**src/rtl/mem_stage_ctrl_pkg.sv**
```systemverilog
`default_nettype none
// ============================================================================
// Module   : mem_stage_ctrl_pkg
// Purpose  : Shared types for the memory-stage controller.
// Revision : 1.0
// ============================================================================
package mem_stage_ctrl_pkg;

    localparam int ADDR_W = 32;
    localparam int DATA_W = 32;

    typedef enum logic [1:0] {
        IDLE   = 2'd0,
        HOLD   = 2'd1,
        HALTED = 2'd2
    } mem_state_t;

endpackage
`default_nettype wire

```
**src/rtl/ll_sc_link.sv**
```systemverilog
`default_nettype none
// ============================================================================
// Module   : ll_sc_link
// Purpose  : LL/SC link register with snoop invalidation and SC hit compare.
// Revision : 1.0
// ============================================================================
module ll_sc_link
    import mem_stage_ctrl_pkg::*;
(
    input  logic              CLK,
    input  logic              RST,
    input  logic [ADDR_W-1:0] aluout_i,
    input  logic              ll_done,
    input  logic              sc_done,
    input  logic              st_done,
    input  logic              halt_clr,
    input  logic              ccinv,
    input  logic [ADDR_W-1:0] ccsnoopaddr,
    output logic              link_valid,
    output logic              link_hit
);

    // Only the word address matters, so the byte offset is never stored.
    logic              link_valid_q, link_valid_d;
    logic [ADDR_W-1:2] link_addr_q, link_addr_d;
    logic              unused_lsbs;

    assign unused_lsbs = ^{aluout_i[1:0], ccsnoopaddr[1:0]};

    always_ff @(posedge CLK or posedge RST) begin
        if (RST) begin
            link_valid_q <= 1'b0;
            link_addr_q  <= '0;
        end else begin
            link_valid_q <= link_valid_d;
            link_addr_q  <= link_addr_d;
        end
    end

    always_comb begin
        link_valid_d = link_valid_q;
        link_addr_d  = link_addr_q;
        if (ll_done) begin
            link_valid_d = 1'b1;
            link_addr_d  = aluout_i[ADDR_W-1:2];
        end else if (sc_done) begin
            link_valid_d = 1'b0;
        end else if (st_done && (link_addr_q == aluout_i[ADDR_W-1:2])) begin
            link_valid_d = 1'b0;
        end else if (ccinv && (link_addr_q == ccsnoopaddr[ADDR_W-1:2])) begin
            link_valid_d = 1'b0;
        end else if (halt_clr) begin
            link_valid_d = 1'b0;
        end
    end

    // A snoop to the SC word in the deciding cycle must already fail the SC.
    assign link_hit = link_valid_q
                    & (link_addr_q == aluout_i[ADDR_W-1:2])
                    & ~(ccinv & (ccsnoopaddr[ADDR_W-1:2] == aluout_i[ADDR_W-1:2]));
    assign link_valid = link_valid_q;

endmodule
`default_nettype wire

```
**src/rtl/mem_stage_ctrl.sv**
```systemverilog
`default_nettype none
// ============================================================================
// Module   : mem_stage_ctrl
// Purpose  : MEM-stage cache request/stall control, load hold and LL/SC link.
// Revision : 1.0
// ============================================================================
module mem_stage_ctrl
    import mem_stage_ctrl_pkg::*;
#(
    parameter int STALL_CW = 16
) (
    input  logic                CLK,
    input  logic                RST,
    input  logic                dREN_i,
    input  logic                dWEN_i,
    input  logic                datomic_i,
    input  logic                halt_i,
    input  logic [ADDR_W-1:0]   aluout_i,
    input  logic [DATA_W-1:0]   rdat2_i,
    input  logic                pipe_adv,
    input  logic                dhit,
    input  logic [DATA_W-1:0]   dmemload,
    input  logic                ccinv,
    input  logic [ADDR_W-1:0]   ccsnoopaddr,
    output logic                dmemREN,
    output logic                dmemWEN,
    output logic [ADDR_W-1:0]   dmemaddr,
    output logic [DATA_W-1:0]   dmemstore,
    output logic                mem_stall,
    output logic [DATA_W-1:0]   load_data,
    output logic                halt_o,
    output logic                link_valid,
    output logic [STALL_CW-1:0] stall_cycles
);

    mem_state_t          state_q, state_d;
    logic [DATA_W-1:0]   hold_q, hold_d;
    logic [STALL_CW-1:0] stall_cycles_q, stall_cycles_d;
    logic                sc, sc_fail, mem_op, link_hit;
    logic                ll_done, sc_done, st_done, halt_clr;
    logic [DATA_W-1:0]   idle_data;

    assign sc        = datomic_i & dWEN_i;
    assign sc_fail   = sc & ~link_hit;
    assign mem_op    = dREN_i | (dWEN_i & ~sc_fail);
    assign dmemaddr  = aluout_i;
    assign dmemstore = rdat2_i;
    assign idle_data = dREN_i ? dmemload : {{(DATA_W-1){1'b0}}, sc & ~sc_fail};

    always_ff @(posedge CLK or posedge RST) begin
        if (RST) begin
            state_q        <= IDLE;
            hold_q         <= '0;
            stall_cycles_q <= '0;
        end else begin
            state_q        <= state_d;
            hold_q         <= hold_d;
            stall_cycles_q <= stall_cycles_d;
        end
    end

    always_comb begin
        state_d   = state_q;
        hold_d    = hold_q;
        dmemREN   = 1'b0;
        dmemWEN   = 1'b0;
        mem_stall = 1'b0;
        halt_o    = 1'b0;
        load_data = '0;
        ll_done   = 1'b0;
        sc_done   = 1'b0;
        st_done   = 1'b0;
        halt_clr  = 1'b0;
        case (state_q)
            IDLE: begin
                dmemREN   = dREN_i;
                dmemWEN   = dWEN_i & ~sc_fail;
                mem_stall = mem_op & ~dhit;
                load_data = idle_data;
                if (mem_op && dhit) begin
                    ll_done = dREN_i & datomic_i;
                    sc_done = sc;
                    st_done = dWEN_i & ~datomic_i;
                    // Later stages frozen: keep the result so it is not re-fetched.
                    if (!pipe_adv) begin
                        hold_d  = idle_data;
                        state_d = HOLD;
                    end
                end else if (halt_i && !mem_op) begin
                    halt_clr = 1'b1;
                    state_d  = HALTED;
                end
            end
            HOLD: begin
                load_data = hold_q;
                if (pipe_adv) begin
                    state_d = IDLE;
                end
            end
            HALTED: begin
                halt_o   = 1'b1;
                halt_clr = 1'b1;
            end
            default: state_d = IDLE;
        endcase
    end

    always_comb begin
        stall_cycles_d = stall_cycles_q;
        if (mem_stall && !(&stall_cycles_q)) begin
            stall_cycles_d = stall_cycles_q + STALL_CW'(1);
        end
    end

    assign stall_cycles = stall_cycles_q;

    ll_sc_link u_link (
        .CLK         (CLK),
        .RST         (RST),
        .aluout_i    (aluout_i),
        .ll_done     (ll_done),
        .sc_done     (sc_done),
        .st_done     (st_done),
        .halt_clr    (halt_clr),
        .ccinv       (ccinv),
        .ccsnoopaddr (ccsnoopaddr),
        .link_valid  (link_valid),
        .link_hit    (link_hit)
    );

endmodule
`default_nettype wire

```
**config.mk**
```make
export PLATFORM = ihp-sg13g2
export DESIGN_NAME = mem_stage_ctrl
export DESIGN_NICKNAME = d
export VERILOG_FILES = /design/src/rtl/mem_stage_ctrl_pkg.sv /design/src/rtl/ll_sc_link.sv /design/src/rtl/mem_stage_ctrl.sv
export SDC_FILE = /design/constraint.sdc
export NUM_CORES = 1
export LEC_CHECK = 0
export CORE_MARGIN = 20
export CORE_UTILIZATION = 30
export DETAILED_ROUTE_END_ITERATION = 10
export DONT_BUFFER_PORTS = 1
export PLACE_DENSITY_LB_ADDON = 0.05
export SETUP_SLACK_MARGIN = 0.15
export SLEW_MARGIN = 15
export SYNTH_ARGS = -nofsm -noshare
export SYNTH_HDL_FRONTEND = slang
export SYNTH_HIERARCHICAL = 1
export SYNTH_SLANG_ARGS = --single-unit
```
**constraint.sdc**
```tcl
create_clock -name CLK -period 2.1 [get_ports CLK]
set_input_delay 0 -clock CLK [delete_from_list [all_inputs] [get_ports CLK]]
set_output_delay 0 -clock CLK [all_outputs]
set_load 0.01 [all_outputs]
```
==> impl_metrics.json, run 1 <==
{
  "status": "finished, violations left",
  "violations": "max-fanout violations",
  "worstRegToRegCells": 13,
  "fmax_mhz": 529.4,
  "tap_cells": 0,
  "hold_violations": 0,
  "fin_nets": 834,
  "post_drt_via_cell_ratio": 6.080,
  "yosysTopAreaCell": "dfrbpq_1",
  "ys.flop_type": "dfrbpq_1",
  "cp.required_ps": 2270,
  "grt_usage_pct": 6.870,
  "drc_errors": 0,
  "fillers": 1842,
  "min_path_type": "in2out",
  "cts_tree": "done",
  "drt_wl_total_mm": 23.80,
  "slew_violations": 0,
  "totalNegativeSetupSlack_ps": 0,
  "dp_hpwl_mm": 18.23,
  "syn_to_final_growth_pct": 29.80,
  "cts_buffers": 17,
  "clockRootBuffer": "buf_8",
  "cts_max_level": 4,
  "via_count": 4317,
  "drv_fanout": 1,
  "clkSlewWorstSetupHoldPaths_ps": 30,
  "cp.arrival_ps": 2060,
  "core_area_mm2": 0.02972,
  "critPathKind": "reg2reg",
  "p_leak_nw": 1197,
  "maxCapViolations": 0,
  "synthCells": 599,
  "syn-cell-area_mm2": 0.009183,
  "grt_pass1_vias": 4724,
  "post_drt_wl_per_cell_um": 33.52,
  "r2r_end": "hold_q[4]",
  "antenna_found_initial": 0,
  "grt_max_degree": 37,
  "grt_remaining_overflow": 0,
  "fin_ws_ps": 211.1,
  "synth-seq-cells": 81,
  "io_buffers": 0,
  "cp-start-kind": "flop",
  "finalSetupViolCount": 0,
  "critPathCaptureType": "flop",
  "die_w_um": 215.0,
  "crit_end": "hold_q[4]",
  "synthMostInstantiatedCell": "buf_1",
  "gp_congestion": 0.5419,
  "r2r_setup_slack_ps": 210,
  "ant_nets": 0,
  "drive_above_1_share_pct": 10.14,
  "clk_latency_ps": 300,
  "start_util_pct": 30.90,
  "r2r_start": "u_link/link_addr_q[27]",
  "cp_max_fo": 4,
  "total_power_mw": 5.948,
  "slew_headroom_pct": 89.58,
  "synth.area.top_cells": "dfrbpq_1, xor2_1, buf_1",
  "die_h_um": 215.0,
  "die-area_mm2": 0.04621,
  "finClkSkew_ps": 2.344,
  "clkSinkCount": 81,
  "period_share_pct": 89.95,
  "fin_crit_ps": 1889,
  "hold_slack_ps": 0.008168,
  "ys_top_cells_by_count": "buf_1, dfrbpq_1, nand2_1",
  "cts_buffer_depth": 2,
  "antenna_cells": 0,
  "first_pass_iters": 4,
  "synth_top_area_share_pct": 43.21,
  "ys_seq_area_share_pct": 43.21,
  "power_density_mw_per_mm2": 499.1,
  "syn_nets": 736,
  "worst_pin_slew_ps": 261.2,
  "drt-initial-drc-count": 137,
  "pre_cts_ws_ps": -82.82,
  "grt_pass1_wl_mm": 34.39,
  "yosysUniqueCellTypes": 28,
  "grt_setup_unrepaired": "yes",
  "fp-row-count": 45,
  "vdd_drop_max_v": 0.008165,
  "ios": 254,
  "synth.avg_cell_area_um2": 15.33,
  "ys.warnings.count": 4,
  "crit_path_start": "u_link/link_addr_q[27]"
}
report_power, final:
| part | switching (mW) | internal, mW | total, mW |
|---|---|---|---|
| combinational | 0.491 | 0.645 | 1.14 |
| clock | 0.551 | 1.16 | 1.71 |
| sequential | 0.302 | 2.80 | 3.10 |
| total | 1.34 | 4.60 | 5.95 |
cell usage in the layout (no fill, tap or decap), drive strengths merged:
cell type,n
nand2,74
nor3,6
buf,87
nand3,5
nand2b,4
and2,6
nand4,11
and3,3
a22oi,1
a21o,1
or2,1
dlygate4sd3,99
or3,1
dfrbpq,81
nor4,22
nor2b,4
a221oi,1
inv,25
and4,5
nor2,67
mux2,32
xor2,73
o21ai,35
xnor2,26
a21oi,39
dlygate4sd2,1
final cells by class:
type	count	area, um2	area share, %
Clock inverter	15	81.65	0.6850
Clock buffer	17	749.3	6.287
Multi-Input combinational cell	417	4638	38.91
Sequential cell	81	3977	33.37
Timing Repair Buffer	170	2417	20.28
Inverter	10	56.25	0.4719
layer usage:
layer | vias up | track usage, % | routed length [um]
Metal1 | 2211 | - | -
Metal5 | - | 0 | 0
Metal3 | 34 | 12.23 | 11620
Metal2 | 2072 | 15.54 | 12040
Metal4 | 0 | 0.009649 | 138
how the worst min path moves through the flow:
| stage | startpoint | depth (start not counted) | to |
|---|---|---|---|
| after floorplan | pipe_adv | 1 | state_q[0] |
| after global placement | rdat2_i[21] | 0 | dmemstore[21] |
| after detailed placement | rdat2_i[21] | 0 | dmemstore[21] |
| after CTS | RST | 1 | stall_cycles[13] |
| after global routing | rdat2_i[14] | 0 | dmemstore[14] |
| final | rdat2_i[21] | 0 | dmemstore[21] |
worst max-delay path, stage by stage (launching register included):
cell      delay [ps]
dfrbpq_2         190
xor2_1           100
nor4_2           200
buf_2            130
nand2_2           50
or2_1            120
nor4_2           150
nand2b_2         130
a21oi_2           60
buf_2             80
or3_2            240
buf_8            120
buf_2             90
o21ai_1           80
state kept, by name, summed over array words and instances (netlist names):
name / flops
state_q: 2
hold_q: 32
u_link/link_valid: 1
stall_cycles: 16
u_link/link_addr_q: 30
logic make-up after synthesis:
kind of cell           Yosys count  share of synthesized area (%)
AND/OR/NAND/NOR                209                          19.23
buffers and inverters          101                          7.844
XOR/XNOR                        99                          15.65
flip-flops                      81                          43.21
AO/OA/AOI/OAI                   77                          7.725
multiplexers                    32                          6.343
metrics by stage:
step	util, %	instance area (um2)	cells
final	40.10	11920	710
after CTS	38.92	11570	699
after global placement	30.18	8969	562
after floorplan	-	9183	599
after global routing	40.10	11920	710
after detailed placement	30.18	8969	562
what timing repair did:
| action | 4_1_cts | 5_1_grt |
|---|---|---|
| hold buffers | 100 | 0 |
| setup buffers | 5 | 11 |
| gates resized for setup | 15 | 41 |
| pin swaps | 5 | 47 |
| hold endpoints to repair | 65 | 0 |
| endpoints found under the setup margin | 51 | 49 |
(Power assumes the default switching activity.)
==> run 2, diff against run 1 <==
==> constraint.sdc (replaced) <==
create_clock -name CLK -period 2.1 [get_ports CLK]
set_input_delay 0 -clock CLK [delete_from_list [all_inputs] [get_ports CLK]]
set_output_delay 0 -clock CLK [all_outputs]
set_load 0.005 [all_outputs]
==> run 2 against run 1 <==
Combinational power fell by 4%; highest routed layer unchanged; first-iteration DRC count rose by 29%; clock skew rose by 10 ps; final cell count fell by 0.85%; worst setup slack got worse by 26 ps; the run still ends with max-fanout violations unresolved; register-to-register slack got worse by 30 ps; cell area fell by 2.2%; total power fell by 0.91%.
==> impl_metrics.json, run 2 (synthesis results as in run 1) <==
{
  "vdd_drop_max_v": 0.01499,
  "via_count": 4289,
  "drive_above_1_share_pct": 8.523,
  "hold_violations": 0,
  "cp.arrival_ps": 2100,
  "crit_path_start": "u_link/link_addr_q[27]",
  "violations": "max-fanout violations",
  "finClkSkew_ps": 12.83,
  "grt_pass1_wl_mm": 34.52,
  "clockRootBuffer": "buf_8",
  "start_util_pct": 30.90,
  "post_drt_via_cell_ratio": 6.092,
  "io_buffers": 0,
  "clkSlewWorstSetupHoldPaths_ps": 30,
  "dr.max_layer_used": "Metal4",
  "r2r_start": "u_link/link_addr_q[27]",
  "grt_remaining_overflow": 0,
  "slew_violations": 0,
  "wl_metal2_mm": 12.05,
  "p_leak_nw": 1208,
  "drc_errors": 0,
  "cts_buffer_depth": 2,
  "first_pass_iters": 4,
  "cts_max_level": 4,
  "cp-start-kind": "flop",
  "drv_fanout": 1,
  "post_drt_wl_per_cell_um": 33.63,
  "status": "finished, violations left",
  "final_cell_mix": "dlygate4sd3_1, dfrbpq_1, xor2_1",
  "power_density_mw_per_mm2": 505.7,
  "drt_wl_total_mm": 23.68,
  "die_w_um": 215.0,
  "ios": 254,
  "cp.required_ps": 2290,
  "route.metal3.wl_mm": 11.50,
  "worst_hold_startpoint": "rdat2_i[21]",
  "period_share_pct": 91.21,
  "die-area_mm2": 0.04621,
  "grt_max_degree": 37,
  "die_h_um": 215.0,
  "clkSinkCount": 81,
  "grt_usage_pct": 6.893,
  "wl_metal4_um": 129,
  "critPathKind": "reg2reg",
  "fin_crit_ps": 1915,
  "totalNegativeSetupSlack_ps": 0,
  "dp_hpwl_mm": 18.30,
  "fin_nets": 828,
  "regMostFlops": "hold_q",
  "critPathCaptureType": "flop",
  "grt_pass1_vias": 4648,
  "worst_pin_slew_ps": 255.4,
  "clk_latency_ps": 310,
  "tap_cells": 0,
  "gp_congestion": 0.5407,
  "core_area_mm2": 0.02972,
  "cts_buffers": 17,
  "min_path_type": "in2out",
  "cts_tree": "done",
  "fp-row-count": 45,
  "syn_to_final_growth_pct": 26.93,
  "ant_nets": 0,
  "final_util_pct": 39.22,
  "grt_setup_unrepaired": "yes",
  "cp_max_fo": 5,
  "final_common_cell": "dlygate4sd3_1",
  "finalSetupViolCount": 0,
  "antenna_found_initial": 0,
  "largest_reg_flops": 32,
  "fmax_mhz": 522.1,
  "maxCapViolations": 0,
  "drt-initial-drc-count": 177,
  "antenna_cells": 0,
  "slew_headroom_pct": 89.82
}
run 2: layout make-up:
cell class / instances / area, um2
Sequential cell: 81 / 3975
Timing Repair Buffer: 164 / 2206
Clock inverter: 15 / 81.65
Multi-Input combinational cell: 417 / 4587
Clock buffer: 17 / 749.3
Inverter: 10 / 56.25
Fill cell: 1873 / 18060
run 2: worst max-delay path, stage by stage, from the launching register on:
cell	delay, ps
dfrbpq_2	200
xor2_1	110
nor4_2	200
buf_2	130
nand2_2	50
or2_1	120
nor4_2	160
nand2b_1	120
a21oi_2	60
buf_2	90
buf_1	80
nor2_2	90
buf_8	100
buf_1	60
nand4_1	100
nor2b_1	100
run 2: metrics by stage:
step,hold slack (ps),power (mW),setup WS [ps],area [um2],cells
2_1_floorplan,53.46,3.781,361.3,9183,599
3_3_place_gp,0.02019,4.030,-18.93,8979,562
3_5_place_dp,0.02019,4.039,-46.91,8979,562
4_1_cts,0.02019,5.922,149.8,11530,697
5_1_grt,0.07324,6.168,6.154,11660,704
6_report,0.004142,5.894,184.6,11660,704
run 2: what timing repair did:
action                                 4_1_cts  5_1_grt
setup buffers                                2        7
pin swaps                                    5       16
setup endpoints to repair                   51       53
hold buffers                               101        0
endpoints found under the hold margin       70        0
resized for setup                            9       18
run 2: worst paths after layout:
check / to / slack, ps / depth (start not counted)
hold reg to reg: hold_q[4] / 280 / 2
max in group asynchronous: u_link/link_addr_q[15] / 1190 / 4
setup / recovery: stall_cycles[5] / 180 / 15
hold / removal: dmemstore[21] / 0.004 / 0
setup reg to reg: stall_cycles[5] / 180 / 15
min in group asynchronous: stall_cycles[5] / 40 / 1
run 2: per-layer routing:
layer   GRT usage (%)  vias up
Metal3          11.79       18
Metal5              0        -
Metal1              -     2191
Metal2          16.22     2080
Metal4       0.009649        0
run 2: power breakdown:
group / total (mW) / switching (mW) / internal, mW
Clock: 1.71 / 0.549 / 1.16
Sequential: 3.09 / 0.293 / 2.79
Combinational: 1.09 / 0.469 / 0.625
Total: 5.89 / 1.31 / 4.58
==> run 3, diff against run 2 <==
--- a/config.mk
+++ b/config.mk
@@ -5,14 +5,14 @@
 export SDC_FILE = /design/constraint.sdc
 export NUM_CORES = 1
 export LEC_CHECK = 0
+export CORE_ASPECT_RATIO = 0.8
 export CORE_MARGIN = 20
 export CORE_UTILIZATION = 30
 export DETAILED_ROUTE_END_ITERATION = 10
 export DONT_BUFFER_PORTS = 1
-export PLACE_DENSITY_LB_ADDON = 0.05
+export PLACE_DENSITY = 0.49
 export SETUP_SLACK_MARGIN = 0.15
 export SLEW_MARGIN = 15
 export SYNTH_ARGS = -nofsm -noshare
 export SYNTH_HDL_FRONTEND = slang
-export SYNTH_HIERARCHICAL = 1
 export SYNTH_SLANG_ARGS = --single-unit
==> run 3 against run 2 <==
The run ends with negative hold slack, max-fanout violations unresolved; fmax rose by 2.9%; routed wire length rose by 2.6%; area after synthesis rose by 4.3%; largest cell class unchanged; count of clock-buffer cells in the layout did not move; final cell count fell by 0.43%; synthesized cell count rose by 6.0%; highest routed layer unchanged; via count rose by 6.4%.
==> impl_metrics.json, run 3 <==
{
  "synth-seq-cells": 81,
  "syn-cell-area_mm2": 0.009576,
  "synthCells": 635,
  "fp-row-count": 41,
  "via_count": 4563,
  "maxCapViolations": 0,
  "drt_wl_total_mm": 24.28,
  "yosysTopAreaCell": "dfrbpq_1",
  "ios": 254,
  "start_util_pct": 31.02,
  "pre_cts_ws_ps": 166.6,
  "min_path_type": "in2async",
  "fin_nets": 822,
  "syn_to_final_growth_pct": 18.55,
  "synthMostInstantiatedCell": "buf_1",
  "cp_slowest_cell": "dlygate4sd3_1",
  "design_area_mm2": 0.01135,
  "slew_headroom_pct": 81.96,
  "period_share_pct": 88.67,
  "synth.area.top_cells": "dfrbpq_1, xor2_1, buf_1",
  "tap_cells": 0,
  "yosysUniqueCellTypes": 29,
  "slew_violations": 0,
  "post_drt_via_cell_ratio": 6.509,
  "ys.flop_type": "dfrbpq_1",
  "cp_max_fo": 4,
  "vdd_drop_max_v": 0.005762,
  "total_power_mw": 5.557,
  "fin_crit_ps": 1862,
  "violations": "negative hold slack, max-fanout violations",
  "cts_buffer_depth": 2,
  "grt_usage_pct": 6.687,
  "clk_latency_ps": 300,
  "cpPeakStageDelay_ps": 380,
  "drv_fanout": 1,
  "hold_slack_ps": -1.275,
  "die_h_um": 199.8,
  "first_pass_iters": 6,
  "cp.arrival_ps": 2040,
  "finClkSkew_ps": 2.510,
  "status": "finished, violations left",
  "p_leak_nw": 1297,
  "die_w_um": 239.8,
  "drt-initial-drc-count": 190,
  "io_buffers": 0,
  "ant_nets": 0,
  "hold_violations": 2,
  "ys_top_cells_by_count": "buf_1, dfrbpq_1, nand3_1",
  "cts_tree": "done",
  "core_area_mm2": 0.03087,
  "clkSinkCount": 81,
  "r2r_setup_slack_ps": 240,
  "gp_congestion": 0.5283,
  "ys_seq_area_share_pct": 41.44,
  "cp.required_ps": 2280,
  "dpl_cell_area_mm2": 0.009163,
  "post_drt_wl_per_cell_um": 34.64,
  "final_common_cell": "dfrbpq_1",
  "totalNegativeSetupSlack_ps": 0,
  "grt_pass1_vias": 4659,
  "largest_reg_flops": 32,
  "critPathCaptureType": "flop",
  "drive_above_1_share_pct": 3.868,
  "regMostFlops": "hold_q",
  "cts_max_level": 4,
  "ys.warnings.count": 1,
  "grt_pass1_wl_mm": 35.36,
  "critPathKind": "reg2reg",
  "power_density_mw_per_mm2": 489.5,
  "antenna_found_initial": 1,
  "fin_ws_ps": 237.9,
  "cts_buffers": 17,
  "cp-start-kind": "flop",
  "synth.avg_cell_area_um2": 15.08,
  "clkSlewWorstSetupHoldPaths_ps": 30,
  "grt_remaining_overflow": 0,
  "synth_top_area_share_pct": 41.44,
  "syn_nets": 772,
  "fmax_mhz": 537.0,
  "drc_errors": 0,
  "final_util_pct": 36.77,
  "die-area_mm2": 0.04790,
  "grt_setup_unrepaired": "yes",
  "dp_hpwl_mm": 18.23,
  "final_cell_mix": "dfrbpq_1, dlygate4sd3_1, nand3_1",
  "finalSetupViolCount": 0,
  "clockRootBuffer": "buf_8",
  "worst_pin_slew_ps": 452.4,
  "path_cells": "xor2_1 -> nor4_1 -> nand4_1 -> nor4_2 -> buf_2 -> a21o_1 -> a21oi_1 -> nand2b_1 -> dlygate4sd3_1",
  "grt_max_degree": 47
}
[run 3: worst max-delay path: cells and delay by family (launching register included)]
| kind | cells | cell delay [ps] |
|---|---|---|
| AND/OR/NAND/NOR | 4 | 690 |
| flip-flops | 1 | 200 |
| AO/OA/AOI/OAI | 2 | 220 |
| XOR/XNOR | 1 | 110 |
| buffers and inverters | 2 | 520 |
[run 3: stage by stage]
| step | cells | hold slack (ps) |
|---|---|---|
| 2_1_floorplan | 635 | 53.46 |
| 3_3_place_gp | 582 | 0.02019 |
| 3_5_place_dp | 582 | 0.02019 |
| 4_1_cts | 692 | 0.02019 |
| 5_1_grt | 701 | 0.05246 |
| 6_report | 701 | -1.275 |
[run 3: timing repair]
item | CTS | global route
resized for setup | 0 | 2
setup buffers | 0 | 1
endpoints found under the setup margin | 0 | 35
endpoints found under the hold margin | 67 | 1
hold buffers | 78 | 1
[run 3: layer usage]
layer,wire length [um],vias to the layer above,share of wire [%],GRT usage [%]
Metal5,0,-,0,0
Metal4,535,0,2.2,0.2682
Metal3,10680,97,44,10.71
Metal2,13070,2218,54,16.49
Metal1,-,2248,-,-
[run 3: area by class of cell]
| class | instances | area (um2) |
|---|---|---|
| fill | 1941 | 19520 |
| multi-input combinational | 411 | 4610 |
| sequential | 81 | 3968 |
| timing repair buffer | 132 | 1698 |
| clock buffer | 17 | 749.3 |
| inverter | 42 | 228.6 |
| clock inverter | 15 | 81.65 |
| antenna | 3 | 16.33 |
[run 3: worst paths after layout]
path                                         from                endpoint  cells after the start
min reg2reg                             hold_q[0]               hold_q[0]                      2
max reg2reg                u_link.link_addr_q[13]              state_q[1]                      9
min in group CLK                      rdat2_i[23]           dmemstore[23]                      0
min                                           RST         stall_cycles[0]                      1
max                        u_link.link_addr_q[13]              state_q[1]                      9
max in group asynchronous                     RST  u_link.link_addr_q[12]                      3
[run 3: power breakdown]
group | switching, mW | internal (mW) | total, mW
sequential | 0.251 | 2.74 | 2.99
clock | 0.539 | 1.16 | 1.70
combinational | 0.376 | 0.493 | 0.869
total | 1.17 | 4.39 | 5.56
[run 3: cell families (layout without fill, tap and decap cells)]
| group | count (synthesis) | in the layout | share of synthesized area [%] |
|---|---|---|---|
| multiplexers | 30 | 30 | 5.684 |
| buffers and inverters | 143 | 206 | 10.57 |
| other | 0 | 3 | 0 |
| XOR/XNOR | 103 | 103 | 15.61 |
| flip-flops | 81 | 81 | 41.44 |
| AND/OR/NAND/NOR | 188 | 188 | 17.89 |
| AO/OA/AOI/OAI | 90 | 90 | 8.810 |
